$ cat src/rtl/rv_pkg.sv
// rtl/rv_pkg.sv - shared types for the instruction fetch stage
package rv_pkg;

    localparam int XLEN = 32;

    typedef enum logic [1:0] {
        IDLE,
        REQ,
        WAIT,
        DROP
    } fetch_state_t;

    typedef struct packed {
        logic [XLEN-1:0] pc;
        logic [XLEN-1:0] instr;
        logic            fault;
    } fetch_entry_t;

endpackage

$ cat src/rtl/fetch_fifo.sv
// rtl/fetch_fifo.sv - synchronous FIFO between fetch and decode
module fetch_fifo #(
    parameter int DEPTH = 2,
    parameter int WIDTH = 32
) (
    input  logic                   clk,
    input  logic                   rst,
    input  logic                   push,
    input  logic [WIDTH-1:0]       push_data,
    input  logic                   pop,
    input  logic                   flush,
    output logic [WIDTH-1:0]       head,
    output logic                   full,
    output logic                   empty,
    output logic [$clog2(DEPTH):0] count
);

    localparam int AW = $clog2(DEPTH);

    logic [WIDTH-1:0] mem [DEPTH];
    logic [AW-1:0]    wr_ptr;
    logic [AW-1:0]    rd_ptr;
    logic [AW:0]      cnt;
    logic             do_push;
    logic             do_pop;

    assign empty   = (cnt == '0);
    assign full    = (cnt == (AW+1)'(DEPTH));
    assign count   = cnt;
    assign head    = mem[rd_ptr];
    assign do_pop  = pop && !empty;
    // A simultaneous pop frees the slot, so a push at full is still accepted.
    assign do_push = push && (!full || do_pop);

    always_ff @(posedge clk) begin
        if (rst) begin
            wr_ptr <= '0;
            rd_ptr <= '0;
            cnt    <= '0;
            for (int i = 0; i < DEPTH; i++) begin
                mem[i] <= '0;
            end
        end else if (flush) begin
            wr_ptr <= '0;
            rd_ptr <= '0;
            cnt    <= '0;
        end else begin
            if (do_push) begin
                mem[wr_ptr] <= push_data;
                wr_ptr      <= wr_ptr + AW'(1);
            end
            if (do_pop) begin
                rd_ptr <= rd_ptr + AW'(1);
            end
            case ({do_push, do_pop})
                2'b10:   cnt <= cnt + (AW+1)'(1);
                2'b01:   cnt <= cnt - (AW+1)'(1);
                default: cnt <= cnt;
            endcase
        end
    end

endmodule

$ cat src/rtl/fetch_unit.sv
// rtl/fetch_unit.sv - instruction fetch stage feeding decode through a small FIFO
module fetch_unit
    import rv_pkg::*;
#(
    parameter int XLEN  = rv_pkg::XLEN,
    parameter int DEPTH = 2
) (
    input  logic            clk,
    input  logic            rst,
    input  logic [XLEN-1:0] pc_in,
    output logic            pc_en,
    input  logic            flush,
    output logic            imem_req,
    output logic [XLEN-1:0] imem_addr,
    input  logic            imem_gnt,
    input  logic            imem_rvalid,
    input  logic [XLEN-1:0] imem_rdata,
    output logic            if_valid,
    input  logic            if_ready,
    output logic [XLEN-1:0] if_pc,
    output logic [XLEN-1:0] if_instr,
    output logic            if_fault
);

    localparam int CW = $clog2(DEPTH) + 1;

    fetch_state_t    state_q, state_d;
    logic [XLEN-1:0] addr_q, addr_d;
    fetch_entry_t    push_entry;
    fetch_entry_t    head_entry;
    logic            push;
    logic            fifo_full;
    logic            fifo_empty;
    logic [CW-1:0]   fifo_count;
    logic            outstanding;
    logic            credit;

    // Counting the in-flight fetch as occupied guarantees its response always has a slot.
    assign outstanding = (state_q == REQ) || (state_q == WAIT);
    assign credit      = (fifo_count + CW'(outstanding)) < CW'(DEPTH);
    assign imem_addr   = addr_q;

    always_ff @(posedge clk) begin
        if (rst) begin
            state_q <= IDLE;
            addr_q  <= '0;
        end else begin
            state_q <= state_d;
            addr_q  <= addr_d;
        end
    end

    always_comb begin
        state_d    = state_q;
        addr_d     = addr_q;
        push       = 1'b0;
        push_entry = '0;
        pc_en      = 1'b0;
        imem_req   = 1'b0;
        case (state_q)
            IDLE: begin
                if (!rst && !flush && credit) begin
                    addr_d = pc_in;
                    if (pc_in[1:0] != 2'b00) begin
                        push             = 1'b1;
                        push_entry.pc    = pc_in;
                        push_entry.fault = 1'b1;
                        pc_en            = 1'b1;
                    end else begin
                        state_d = REQ;
                    end
                end
            end
            REQ: begin
                // Dropping the request on flush means no grant can land during a redirect.
                if (flush) begin
                    state_d = IDLE;
                end else begin
                    imem_req = 1'b1;
                    if (imem_gnt) begin
                        pc_en   = 1'b1;
                        state_d = WAIT;
                    end
                end
            end
            WAIT: begin
                if (imem_rvalid) begin
                    state_d = IDLE;
                    if (!flush) begin
                        push             = 1'b1;
                        push_entry.pc    = addr_q;
                        push_entry.instr = imem_rdata;
                    end
                end else if (flush) begin
                    state_d = DROP;
                end
            end
            DROP: begin
                if (imem_rvalid) begin
                    state_d = IDLE;
                end
            end
            default: state_d = IDLE;
        endcase
    end

    fetch_fifo #(
        .DEPTH(DEPTH),
        .WIDTH($bits(fetch_entry_t))
    ) u_fifo (
        .clk       (clk),
        .rst       (rst),
        .push      (push),
        .push_data (push_entry),
        .pop       (if_valid && if_ready),
        .flush     (flush),
        .head      (head_entry),
        .full      (fifo_full),
        .empty     (fifo_empty),
        .count     (fifo_count)
    );

    assign if_valid = !fifo_empty;
    assign if_pc    = head_entry.pc;
    assign if_instr = head_entry.instr;
    assign if_fault = head_entry.fault;

    logic unused_full;
    assign unused_full = fifo_full;

endmodule
$ cat config.mk
export PLATFORM = ihp-sg13g2
export DESIGN_NAME = fetch_unit
export DESIGN_NICKNAME = d
export VERILOG_FILES = /design/src/rtl/rv_pkg.sv /design/src/rtl/fetch_fifo.sv /design/src/rtl/fetch_unit.sv
export SDC_FILE = /design/constraint.sdc
export NUM_CORES = 1
export LEC_CHECK = 0
export ABC_AREA = 1
export ABC_CLOCK_PERIOD_IN_PS = 1700
export BUFFER_PORTS_ARGS = -buffer_cell sg13g2_buf_2
export CAP_MARGIN = 30
export CORE_MARGIN = 24
export CORE_UTILIZATION = 38
export CTS_CLUSTER_SIZE = 4
export DETAILED_ROUTE_END_ITERATION = 10
export MAX_ROUTING_LAYER = Metal4
export SLEW_MARGIN = 15
export SYNTH_ARGS = -nofsm -noshare
export SYNTH_HDL_FRONTEND = slang
export SYNTH_SLANG_ARGS = --single-unit
$ cat constraint.sdc
create_clock -name clk -period 1.7 [get_ports clk]
set_clock_uncertainty 0.1 [all_clocks]
set_input_delay 0.17 -clock clk [delete_from_list [all_inputs] [get_ports clk]]
set_output_delay 0.17 -clock clk [all_outputs]
set_load 0.02 [all_outputs]
Yosys cells after proc, flatten, opt, wreduce, memory -nomap -nowiden
Memory sizes are Yosys's and may differ from the RTL's. A register that Yosys moved wholly into a read port is not among the register bits. Index checks and enable logic that the tools add are counted. Widths: inputs -> output; s select.

Reduce and logical (&&, ||, !) cells: 19. Multiplexer cells: 36. Magnitude comparators: 1. Equality and inequality tests: 11. Add/subtract/negate cells: 5.

Operators with widths (count): $mux 64 (2); $mux 32 (3); $mux 65 (1); $reduce_or 65->1 (1); $pmux 32 s2 (1); $mux 1 (18); $mux 2 (7); $eq 2x2->1 const B (4); $pmux 2 s4 (1); $ne 2x2->1 const B (3); $ne 3x3->1 const B (2); $logic_and 1x1->1 (5); $reduce_and 5->1 (1); $eq 2x1->1 const B (2); $logic_not 1->1 (4); $logic_not 2->1 (2); $pmux 1 s2 (2); $pmux 2 s2 (1); $reduce_bool 2->1 (2); $add 1x1->1 const B (2); $add 2x1->2 (1); $add 2x1->2 const B (1); $logic_or 1x1->1 (2); $lt 2x2->1 const B (1); other kinds (3) (3).

Memory bits (writable): 130. Input bits: 70. Output and inout port bits: 100. Register bits after elaboration: 38. Memories kept: 1. Logic and storage cells: 78.

Memory list: u_fifo.mem (words 2, bits a word 65, rd ports 1, clocked after memory_dff 1, wr ports 2, RTL line fetch_fifo.sv:20) `logic [WIDTH-1:0] mem [DEPTH];`.

Logic depth before layout (Yosys ltp)
Gate-level depths: netlist (run 1).

Depth after elaboration: 14. Mapped depth: 14. Mapped depth without buffers: 10.

Hierarchy
A second synthesis (run 1) with hierarchy kept.

Cells, all modules: 977. Area total of the unflattened synthesis: 16220.7 um2.

Modules (own cells, without submodules): fetch_fifo (sequential area each 6613.5 um2, cells each 690, area an instance 12377.8 um2, instances 1); fetch_unit (sequential area each 1665.6 um2, cells each 287, area an instance 3842.9 um2, instances 1).

Least setup slack after synthesis (run 1)
OpenSTA, ideal clock, no wires.

Kind: register -> register. From: register state_q[0]. To: memory u_fifo.mem[1][14] in the netlist's numbering. Path slack: 216 ps. Clock period less this slack: 1484 ps. Path buffers: 4. Setup time: 120 ps. Arrival time: 1264 ps. Required time: 1480 ps. Stages on the path, launching flop included: 15. Cells stage by stage: dfrbpq_1 buf_8 xor2_1 nand2_1 a21oi_2 nand4_1 nand2_2 nand2_2 nor2b_1 buf_2 inv_2 buf_8 buf_8 nand3_1 nand2_1.

RTL lines: start: declaration (RTL line fetch_unit.sv:27) `fetch_state_t state_q, state_d;`; start signal: assignment (RTL line fetch_unit.sv:48) `state_q <= state_d;`; end: declaration (RTL line fetch_fifo.sv:20).

Final worst setup path (run 1)
From: register state_q[0]. To: output pc_en.

Longest elaborated chain between the ends: 7. Elaborated cells on any way between the ends: 9. Those cells by class: 1 x add/sub; 1 x order compare; 2 x eq/ne; 2 x mux; 3 x reduce/logical.

RTL lines: $eq 2x1->1 or $eq 2x2->1 (tied branches) (RTL line fetch_unit.sv:39, fetch_unit.sv:60); $logic_or 1x1->1 (RTL line fetch_unit.sv:39) `assign outstanding = (state_q == REQ) || (state_q == WAIT);`; $add 2x1->2 (RTL line fetch_unit.sv:40) `assign credit = (fifo_count + CW'(outstanding)) < CW'(DEPTH);`; $lt 2x2->1 (RTL line fetch_unit.sv:40); $logic_and 1x1->1 (RTL line fetch_unit.sv:62) `if (!rst && !flush && credit) begin`; $mux 1 (RTL line fetch_unit.sv:62); $pmux 1 s2 * (RTL line fetch_unit.sv:60) `case (state_q)`; end: declaration (RTL line fetch_unit.sv:11) `output logic pc_en,`.

Mark *: on every way between the ends. The rest lies on a longest branch, timed or not.

==> impl_metrics.py, run 1 <==
metrics = {
    "synth": {
        "netlist_area_um2": 15700,
        "synth.largest_area_cell": "dfrbpq_1",
        "yosysWarningCount": 1,
        "syn-instance-count": 965,
        "synthTopCellsByArea": "dfrbpq_1, nand3_1, nand2_1, mux2_1, o21ai_1",
        "synth.distinct_cells": 23,
        "yosysMostFrequentCell": "nand2_1",
        "avgSynthCellArea_um2": 16.3,
        "synth_seq_cells": 169,
        "ys_top_cells_by_count": "nand2_1, nand3_1, dfrbpq_1, o21ai_1, mux2_1",
        "seq_area_frac_synth": 0.526,
        "ys.flop_type": "dfrbpq_1",
        "synth.top_cell.area_share": 0.526,
    },
    "floorplan": {
        "row_count": 53,
        "start_util": 0.386,
        "die-height_um": 252,
        "taps": 0,
        "core_um2": 40800,
        "io_pins": 170,
        "die-area_um2": 63300,
        "die_w_um": 252,
    },
    "placement": {
        "gp_congestion": 0.672,
        "dp_slack_ns": -0.0581,
        "io_buffer_count": 169,
        "hpwl_um": 27400,
    },
    "routing": {
        "via_per_inst": 5.23,
        "antenna_left": 0,
        "drt_wl_total_um": 36600,
        "drt_iter0_drc": 342,
        "post-route-drc-count": 0,
        "via_count": 7857,
        "wl_per_cell_um": 24.4,
        "drt-pass1-iter-count": 4,
    },
    "clock_tree": {
        "path_clk_slew_ns": 0.03,
        "cts_tree": "built",
        "clockBufferDepth": 3,
        "cts_htree_levels": 5,
        "clock_sinks": 169,
        "cts_made_buffers": 49,
        "cts_root_buf": "buf_8",
        "clkLatencyLatePin_ns": 0.37,
    },
    "worst_setup_path": {
        "cp-start-kind": "flip-flop",
        "end_kind": "primary output",
        "r2r_start": "state_q[0]",
        "reg2reg_to": "u_fifo.mem[0][9]",
        "cp_max_fo": 8,
        "critPathMaxStageDelay_ns": 0.19,
        "worst-path-buf-inv": 4,
        "rr_worst_depth": 10,
        "critical_path_class": "reg -> out",
        "crit_family": "buffers and inverters",
        "crit_start": "state_q[0]",
        "reg2reg_setup_slack_ns": 0.07,
        "cp_data_required_time_ns": 1.43,
        "critPathSlowestCell": "dfrbpq_2",
        "arrival_ns": 1.44,
        "path_cells": "xor2_1 -> nand2_1 -> a21oi_2 -> nand4_1 -> buf_2 -> inv_8 -> buf_16 -> a21o_1 -> buf_8",
    },
    "timing": {
        "rsz0062_at_grt": "true",
        "min_period_ns": 1.71,
        "worstMarginPinSlew_ns": 0.229,
        "relSlewSlack": 0.909,
        "finalCritPeriodShare": 1.00,
        "hold_viol_final": 0,
        "setup_ws_ns": -0.00651,
        "drv_fanout": 1,
        "clock.fmax_mhz": 586,
        "fin_hold_ws_ns": 0.0353,
        "setup_viol_count_final": 1,
        "final_max_slew_viol_count": 0,
    },
    "grt": {
        "grt_max_degree": 17,
        "antenna_found_initial": 0,
        "overflow": 0,
        "grt_pass1_wl_um": 55800,
        "grt_usage": 0.106,
        "grt_pass1_vias": 8354,
    },
    "layout": {
        "fillers": 2286,
        "finalNetCount": 1564,
        "area_growth_pct": 38.3,
        "diodes": 0,
        "drive_above_1_share": 0.193,
    },
    "power_and_ir_drop": {
        "max-vdd-ir-drop_mv": 6.28,
        "p_total_w": 0.0105,
        "p_per_area_nw_per_um2": 482,
        "p_leak_nw": 1330,
    },
    "job": {
        "drv_cap": 0,
    },
    "hold_path": {
        "hold_end": "u_fifo.count[0]",
        "hold_path.class": "in -> reg",
        "hold_start": "flush",
        "min_path_cells": 5,
    },
    "outcome": {
        "violations": "fanout limit, setup timing",
        "outcome": "finished with violations",
    },
}
==> cells in the final DEF (no fill, tap or decap), types with 3 or more instances in the layout <==
| cell type | synthesis | routed |
|---|---|---|
| dfrbpq_1 | 169 | 166 |
| inv_1 | 45 | 54 |
| dlygate4sd3_1 | 0 | 69 |
| a21oi_1 | 39 | 39 |
| dfrbpq_2 | 0 | 3 |
| buf_1 | 47 | 94 |
| nand3_1 | 203 | 203 |
| tiehi | 1 | 169 |
| buf_16 | 0 | 17 |
| mux2_1 | 65 | 65 |
| buf_2 | 9 | 202 |
| nor2b_1 | 36 | 35 |
| nor2_1 | 3 | 3 |
| buf_4 | 6 | 9 |
| buf_8 | 20 | 50 |
| o21ai_1 | 68 | 68 |
| nand2_1 | 239 | 239 |
==> metal layers <==
metal | global-route usage | wire length (µm)
Metal4 | 0.000626 | 700
Metal5 | - | 0
Metal2 | 0.185 | 19300
Metal3 | 0.126 | 16600
==> report_power, final <==
| part | internal [W] | switching [W] |
|---|---|---|
| Clock | 0.00281 | 0.00135 |
| Combinational | 0.000363 | 0.000441 |
| Sequential | 0.00550 | 0.0000317 |
==> through the flow <==
step | area [µm²] | setup TNS (ns) | util | cells
3_3_place_gp | 18800 | 0 | 0.462 | 1362
3_5_place_dp | 18800 | -1.95 | 0.462 | 1363
5_1_grt | 21800 | -0.378 | 0.534 | 1501
4_1_cts | 21600 | -0.0335 | 0.529 | 1492
2_1_floorplan | 17000 | 0 | - | 1133
6_report | 21800 | -0.00651 | 0.534 | 1501
==> area by class of cell <==
class,count,area [µm²],share of cell area
clock inverters,9,49.0,0.00225
multi-input cells,665,6220,0.285
clock buffers,49,1500,0.0690
repair buffers,392,4220,0.194
tie cells,169,1230,0.0563
flip-flops and latches,169,8280,0.380
inverters,48,285,0.0131
==> how the worst max path moves through the flow <==
| stage | end | cells after the start |
|---|---|---|
| after detailed placement | u_fifo.mem[1][9] | 12 |
| after CTS | pc_en | 9 |
| after global routing | pc_en | 9 |
| after floorplan | u_fifo.mem[1][14] | 14 |
| after global placement | u_fifo.mem[1][30] | 13 |
| final | pc_en | 9 |
==> flip-flops by register name, summed over array words and instances, names as in the netlist, named ones only <==
signal and count:
u_fifo.count 2, u_fifo.mem 130, u_fifo.rd_ptr 1, imem_addr 32
u_fifo.wr_ptr 1, state_q 2
==> timing repair <==
action,4_1_cts,5_1_grt
gates resized for setup,8,22
setup endpoints to repair,54,143
hold endpoints to repair,133,0
pin swaps,0,3
setup buffers,2,9
hold buffers,69,0
==> cell families after synthesis <==
group | count (synthesis) | share of synthesized area
compound gates | 109 | 0.0634
xor+xnor | 2 | 0.00184
buf+inv | 130 | 0.0793
flops | 169 | 0.526
mux | 65 | 0.0749
other cells | 1 | 0.000461
simple gates | 489 | 0.254
==> worst register-to-register path: stages (launching register included) <==
cell and delay, ns:
dfrbpq_2 0.18, buf_1 0.12, nand2b_1 0.12, inv_1 0.04
nand3_1 0.15, buf_4 0.17, buf_2 0.15, buf_1 0.15
nor2b_1 0.17, nand3_1 0.12, nand2_1 0.05
Power figures use the tool's default switching activity.
==> run 2, diff against run 1 <==
--- a/config.mk
+++ b/config.mk
@@ -5,12 +5,12 @@
 export SDC_FILE = /design/constraint.sdc
 export NUM_CORES = 1
 export LEC_CHECK = 0
-export ABC_AREA = 1
 export ABC_CLOCK_PERIOD_IN_PS = 1700
 export BUFFER_PORTS_ARGS = -buffer_cell sg13g2_buf_2
 export CAP_MARGIN = 30
 export CORE_MARGIN = 24
 export CORE_UTILIZATION = 38
+export CTS_BUF_LIST = sg13g2_buf_16
 export CTS_CLUSTER_SIZE = 4
 export DETAILED_ROUTE_END_ITERATION = 10
 export MAX_ROUTING_LAYER = Metal4
==> run 2 against run 1 <==
  * The run ends with fanout limit unresolved
  * Sequential power down 0.7%
  * Worst setup slack better by 0.11 ns
  * Synthesized cell count down 0.83%
  * Critical path type unchanged
  * Largest power group is now clock
==> impl_metrics.py, run 2 <==
metrics = {
    "clock_tree": {
        "cts_setup_buffers": 0,
        "path_clk_slew_ns": 0.02,
        "cts_tree": "built",
        "cts_made_buffers": 49,
        "cts_root_buf": "buf_16",
        "clockBufferDepth": 3,
        "cts_htree_levels": 5,
        "clock_sinks": 169,
        "clkLatencyLatePin_ns": 0.29,
    },
    "floorplan": {
        "taps": 0,
        "die_w_um": 254,
        "die-height_um": 254,
        "die-area_um2": 64500,
        "row_count": 53,
        "io_pins": 170,
        "core_um2": 41200,
        "start_util": 0.391,
    },
    "power_and_ir_drop": {
        "max-vdd-ir-drop_mv": 12.3,
        "p_per_area_nw_per_um2": 530,
        "p_leak_nw": 1330,
    },
    "timing": {
        "finalCritPeriodShare": 0.941,
        "worstMarginPinSlew_ns": 0.262,
        "relSlewSlack": 0.896,
        "clock.fmax_mhz": 625,
        "hold_viol_final": 0,
        "final_max_slew_viol_count": 0,
        "rsz0062_at_grt": "false",
        "min_period_ns": 1.60,
        "setup_viol_count_final": 0,
        "final.setup.tns_ns": 0,
        "setup_ws_ns": 0.101,
        "drv_fanout": 1,
    },
    "routing": {
        "drt_iter0_drc": 382,
        "post-route-drc-count": 0,
        "drt-pass1-iter-count": 6,
        "via_per_inst": 5.69,
        "antenna_left": 0,
        "via_count": 8380,
        "wl_per_cell_um": 27.0,
        "drt_wl_total_um": 39800,
    },
    "grt": {
        "grt_pass1_wl_um": 60300,
        "grt_usage": 0.110,
        "antenna_found_initial": 0,
        "overflow": 0,
        "grt_pass1_vias": 8846,
        "grt_max_degree": 17,
    },
    "placement": {
        "dp_slack_ns": 0.0920,
        "hpwl_um": 30600,
        "gp_congestion": 0.703,
        "dp.cells": 1352,
        "io_buffer_count": 169,
        "place_area_um2": 19100,
    },
    "synth": {
        "synth.distinct_cells": 30,
        "yosysMostFrequentCell": "dfrbpq_1",
        "synth.top_cell.area_share": 0.514,
        "ys_top_cells_by_count": "dfrbpq_1, o21ai_1, nand2_1, nand3_1, a21o_1",
        "netlist_area_um2": 16100,
        "synth_seq_cells": 169,
        "syn-instance-count": 957,
        "seq_area_frac_synth": 0.514,
        "yosysWarningCount": 1,
        "avgSynthCellArea_um2": 16.8,
        "ys.flop_type": "dfrbpq_1",
        "synth.largest_area_cell": "dfrbpq_1",
        "synthTopCellsByArea": "dfrbpq_1, o21ai_1, a221oi_1, a21o_1, nand3_1",
    },
    "worst_setup_path": {
        "crit_start": "state_q[0]",
        "arrival_ns": 1.33,
        "end_kind": "primary output",
        "cp_max_fo": 8,
        "cp-start-kind": "flip-flop",
        "reg2reg_to": "u_fifo.mem[1][43]",
        "reg2reg_setup_slack_ns": 0.13,
        "rr_worst_depth": 7,
        "endpoint": "pc_en",
        "critical_path_class": "reg -> out",
        "r2r_start": "state_q[0]",
        "cp_data_required_time_ns": 1.43,
    },
    "layout": {
        "area_growth_pct": 39.1,
        "finalNetCount": 1535,
        "final-instance-count-excl-fill": 1472,
        "seq_area_um2": 8280,
        "drive_above_1_share": 0.168,
        "diodes": 0,
        "stdcell_area_um2": 22400,
        "regMostFlops": "u_fifo.mem",
        "final_cell_mix": "buf_2, dfrbpq_1, tiehi",
        "multi_input_area_um2": 6400,
        "final_util": 0.545,
        "final_common_cell": "buf_2",
        "fillers": 2257,
        "largest_reg_flops": 130,
    },
    "outcome": {
        "violations": "fanout limit",
        "outcome": "finished with violations",
    },
    "hold_path": {
        "hold_path.class": "in -> reg",
        "min_path_cells": 3,
    },
    "job": {
        "drv_cap": 0,
    },
}
[run 2: worst min path at each step]
stage | start | endpoint | slack, ns
after floorplan | imem_rdata[9] | u_fifo.mem[0][10] | 0.17
after global placement | u_fifo.mem[1][7] | u_fifo.mem[1][7] | 0.19
after detailed placement | u_fifo.mem[1][30] | u_fifo.mem[1][30] | 0.19
after CTS | pc_in[0] | imem_addr[0] | 0.007
after global routing | pc_in[0] | imem_addr[0] | 0.02
final | pc_in[0] | imem_addr[0] | 0.03
[run 2: per-layer routing]
metal / global-route usage / vias to the layer above / wire (µm)
Metal3: 0.133 / 174 / 18500
Metal4: 0.000334 / 0 / 900
Metal1: - / 4369 / -
Metal2: 0.191 / 3837 / 20300
Metal5: - / - / 0
[run 2: repair_timing]
| action | CTS | global route |
|---|---|---|
| endpoints found under the setup margin | 0 | 2 |
| endpoints found under the hold margin | 94 | 0 |
| resized for setup | 0 | 2 |
| hold buffers | 62 | 0 |
[run 2: where the power goes]
group,switching [W],total (W),internal [W]
combinational,0.000344,0.000585,0.000241
clock,0.00161,0.00580,0.00419
sequential,0.0000274,0.00549,0.00546
[run 2: cells by family after synthesis]
family                    Yosys count  synth area share
AOI/OAI and AO/OA                 283             0.198
and+or+nand+nor                   298             0.161
other                               1          0.000451
buffers and inverters             172            0.0891
xor gates and xnor gates            1          0.000901
DFF                               169             0.514
muxes                              33            0.0372
[run 2: stage by stage]
stage	hold WS (ns)	total power, W
2_1_floorplan	0.169	0.00581
3_3_place_gp	0.188	0.00600
3_5_place_dp	0.191	0.00601
4_1_cts	0.00662	0.0119
5_1_grt	0.0239	0.0121
6_report	0.0330	0.0119
[run 2: critical path, stage by stage (launching register included)]
cell      delay (ns)
dfrbpq_1        0.23
nor4_2          0.22
nand3_1         0.14
buf_2           0.13
buf_1           0.14
nand2_1         0.07
buf_2           0.11
[run 2: cell type report]
type | instances | share of cell area
clock buffer | 49 | 0.0992
clock inverter | 9 | 0.00219
inverter | 68 | 0.0166
multi-input combinational | 615 | 0.285
sequential | 169 | 0.369
tie | 169 | 0.0547
timing repair buffer | 393 | 0.173
==> run 3, diff against run 2 <==
--- a/config.mk
+++ b/config.mk
@@ -13,8 +13,10 @@
 export CTS_BUF_LIST = sg13g2_buf_16
 export CTS_CLUSTER_SIZE = 4
 export DETAILED_ROUTE_END_ITERATION = 10
+export GPL_TIMING_DRIVEN = 0
 export MAX_ROUTING_LAYER = Metal4
 export SLEW_MARGIN = 15
 export SYNTH_ARGS = -nofsm -noshare
 export SYNTH_HDL_FRONTEND = slang
+export SYNTH_HIERARCHICAL = 1
 export SYNTH_SLANG_ARGS = --single-unit
==> run 3 against run 2 <==
  * The flow finishes with violations (fanout limit, setup timing)
  * Synthesized cell count fell by 13%
  * Design area increased by 7.2%
  * Critical path depth grew 8
  * Count of clock-buffer cells in the layout stayed put
  * Hold slack got worse by 0.015 ns
  * Critical path type is now reg -> reg
  * Critical endpoint is now u_fifo/mem[1][54]
==> impl_metrics.py, run 3 <==
metrics = {
    "outcome": {
        "outcome": "finished with violations",
        "violations": "fanout limit, setup timing",
    },
    "routing": {
        "via_count": 7225,
        "drt-pass1-iter-count": 4,
        "wl_metal4_um": 669,
        "drt_iter0_drc": 296,
        "drt-metal2-wl_um": 22100,
        "dr_wl_metal3_um": 18000,
        "antenna_left": 0,
        "post-route-drc-count": 0,
        "wl_per_cell_um": 29.7,
        "via_per_inst": 5.26,
        "drt_wl_total_um": 40800,
    },
    "floorplan": {
        "start_util": 0.385,
        "die_w_um": 255,
        "io_pins": 170,
        "row_count": 54,
        "taps": 0,
        "core_um2": 42200,
        "die-height_um": 255,
        "die-area_um2": 65000,
    },
    "timing": {
        "relSlewSlack": 0.866,
        "rsz0062_at_grt": "true",
        "worstMarginPinSlew_ns": 0.337,
        "setup_ws_ns": -0.111,
        "clock.fmax_mhz": 552,
        "hold_viol_final": 0,
        "min_period_ns": 1.81,
        "final_max_slew_viol_count": 0,
        "drv_fanout": 1,
        "setup_viol_count_final": 103,
        "finalCritPeriodShare": 1.07,
        "final.setup.tns_ns": -4.57,
    },
    "power_and_ir_drop": {
        "clockPowerShare": 0.486,
        "p_per_area_nw_per_um2": 495,
        "p_leak_nw": 1340,
        "switching_power_w": 0.00194,
        "pwr-share-comb": 0.053,
        "seq_power_share": 0.462,
        "max-vdd-ir-drop_mv": 7.41,
        "switching_share": 0.163,
        "power.internal_w": 0.00994,
    },
    "clock_tree": {
        "clock_sinks": 169,
        "cts_tree": "built",
        "clockBufferDepth": 3,
        "cts_htree_levels": 5,
        "clkLatencyLatePin_ns": 0.29,
        "cts_made_buffers": 49,
        "path_clk_slew_ns": 0.02,
        "cts_root_buf": "buf_16",
    },
    "worst_setup_path": {
        "cp-start-kind": "flip-flop",
        "arrival_ns": 1.88,
        "end_kind": "flip-flop",
        "reg2reg_setup_slack_ns": -0.11,
        "critical_path_class": "reg -> reg",
        "r2r_start": "state_q[0]",
        "critPathMaxStageDelay_ns": 0.22,
        "crit_start": "state_q[0]",
        "critPathSlowestCell": "or4_1",
        "path_cells": "or4_1 -> nor3_2 -> buf_8 -> or2_1 -> o21ai_1 -> buf_1 -> buf_2 -> nor2_2 -> buf_8 -> buf_16 -> buf_8 -> buf_16 -> buf_16 -> mux2_1",
        "cp_max_fo": 8,
        "cp_data_required_time_ns": 1.77,
        "reg2reg_to": "u_fifo/mem[1][54]",
        "rr_worst_depth": 14,
    },
    "grt": {
        "grt_pass1_wl_um": 60700,
        "grt_usage": 0.115,
        "antenna_found_initial": 0,
        "grt_pass1_vias": 7908,
        "overflow": 0,
        "grt_max_degree": 17,
    },
    "job": {
        "drv_cap": 0,
    },
    "placement": {
        "gp_congestion": 0.646,
        "dp_slack_ns": -1.51,
        "hpwl_um": 30600,
        "io_buffer_count": 168,
        "dp.cells": 1224,
    },
    "layout": {
        "final_cell_mix": "mux2_1, buf_2, tiehi",
        "largest_reg_flops": 130,
        "area_growth_pct": 47.7,
        "finalNetCount": 1436,
        "final-instance-count-excl-fill": 1373,
        "final_common_cell": "mux2_1",
        "regMostFlops": "u_fifo/mem",
        "drive_above_1_share": 0.218,
        "diodes": 0,
    },
    "synth": {
        "syn-instance-count": 831,
        "netlist_area_um2": 16300,
        "avgSynthCellArea_um2": 19.6,
        "yosysWarningCount": 4,
    },
    "hold_path": {
        "hold_end": "state_q[1]",
        "min_path_cells": 3,
        "hold_path.class": "in -> reg",
        "hold_start": "imem_rvalid",
    },
}
-- run 3: changes by cell type in the layout (fill, tap and decap cells not counted), moves of 35 or more --
cell      previous run  this run
a21o_1              71        32
a221oi_1            64         0
buf_1              139        99
mux2_1              33       195
nand2_1            101        66
nand3_1             99         1
nor2b_1             35       133
o21ai_1            105         6
-- run 3: worst max-delay path by stage --
stage	endpoint	slack, ns	cells past startpoint
after global placement	u_fifo/mem[0][39]	-0.49	11
after global routing	u_fifo/mem[1][41]	-0.24	13
after CTS	u_fifo/mem[0][37]	-0.25	14
after detailed placement	u_fifo/mem[1][26]	-1.51	15
after floorplan	u_fifo/mem[0][10]	-0.1	11
final	u_fifo/mem[1][54]	-0.11	14
-- run 3: worst max-delay path, delay by kind of cell, from the launching register on --
| kind | cells | cell delay (ns) |
|---|---|---|
| compound gates | 1 | 0.06 |
| buf+inv | 8 | 0.68 |
| flops | 1 | 0.18 |
| mux | 1 | 0.16 |
| simple gates | 4 | 0.51 |
-- run 3: through the flow --
stage / cell area (µm²) / util / hold WS [ns] / power [W]
2_1_floorplan: 17500 / - / 0.128 / 0.00579
3_3_place_gp: 19000 / 0.450 / 0.197 / 0.00598
3_5_place_dp: 19400 / 0.460 / 0.201 / 0.00602
4_1_cts: 23500 / 0.557 / 0.00128 / 0.0119
5_1_grt: 24000 / 0.569 / 0.000613 / 0.0122
6_report: 24000 / 0.569 / 0.0177 / 0.0119
-- run 3: layer usage --
layer	part of all wire	vias up	track usage
Metal3	0.44	88	0.133
Metal1	-	3832	-
Metal5	0	-	-
Metal2	0.54	3305	0.208
Metal4	0.016	0	0.000534
-- run 3: repair_timing --
| item | 4_1_cts | 5_1_grt |
|---|---|---|
| hold endpoints to repair | 34 | 9 |
| setup buffers | 83 | 21 |
| hold buffers | 34 | 7 |
| gates resized for setup | 103 | 41 |
| setup endpoints to repair | 172 | 180 |
| pin swaps | 8 | 7 |
-- run 3: power by group through the flow --
stage / logic (W) / registers, W / clock network, W
after floorplan: 0.000242 / 0.00555 / 0
after global placement: 0.000457 / 0.00553 / 0
after detailed placement: 0.000492 / 0.00553 / 0
after CTS: 0.000599 / 0.00549 / 0.00583
after global routing: 0.000688 / 0.00549 / 0.00604
final: 0.000627 / 0.00549 / 0.00577
-- run 3: final cells by class --
cell class,instances,area (µm²)
clock inverter,9,49.0
buffer,60,1020
multi-input combinational,562,6910
clock buffer,49,2220
tie,169,1230
sequential,169,8280
fill,2260,18200
timing repair buffer,320,4130
inverter,35,191
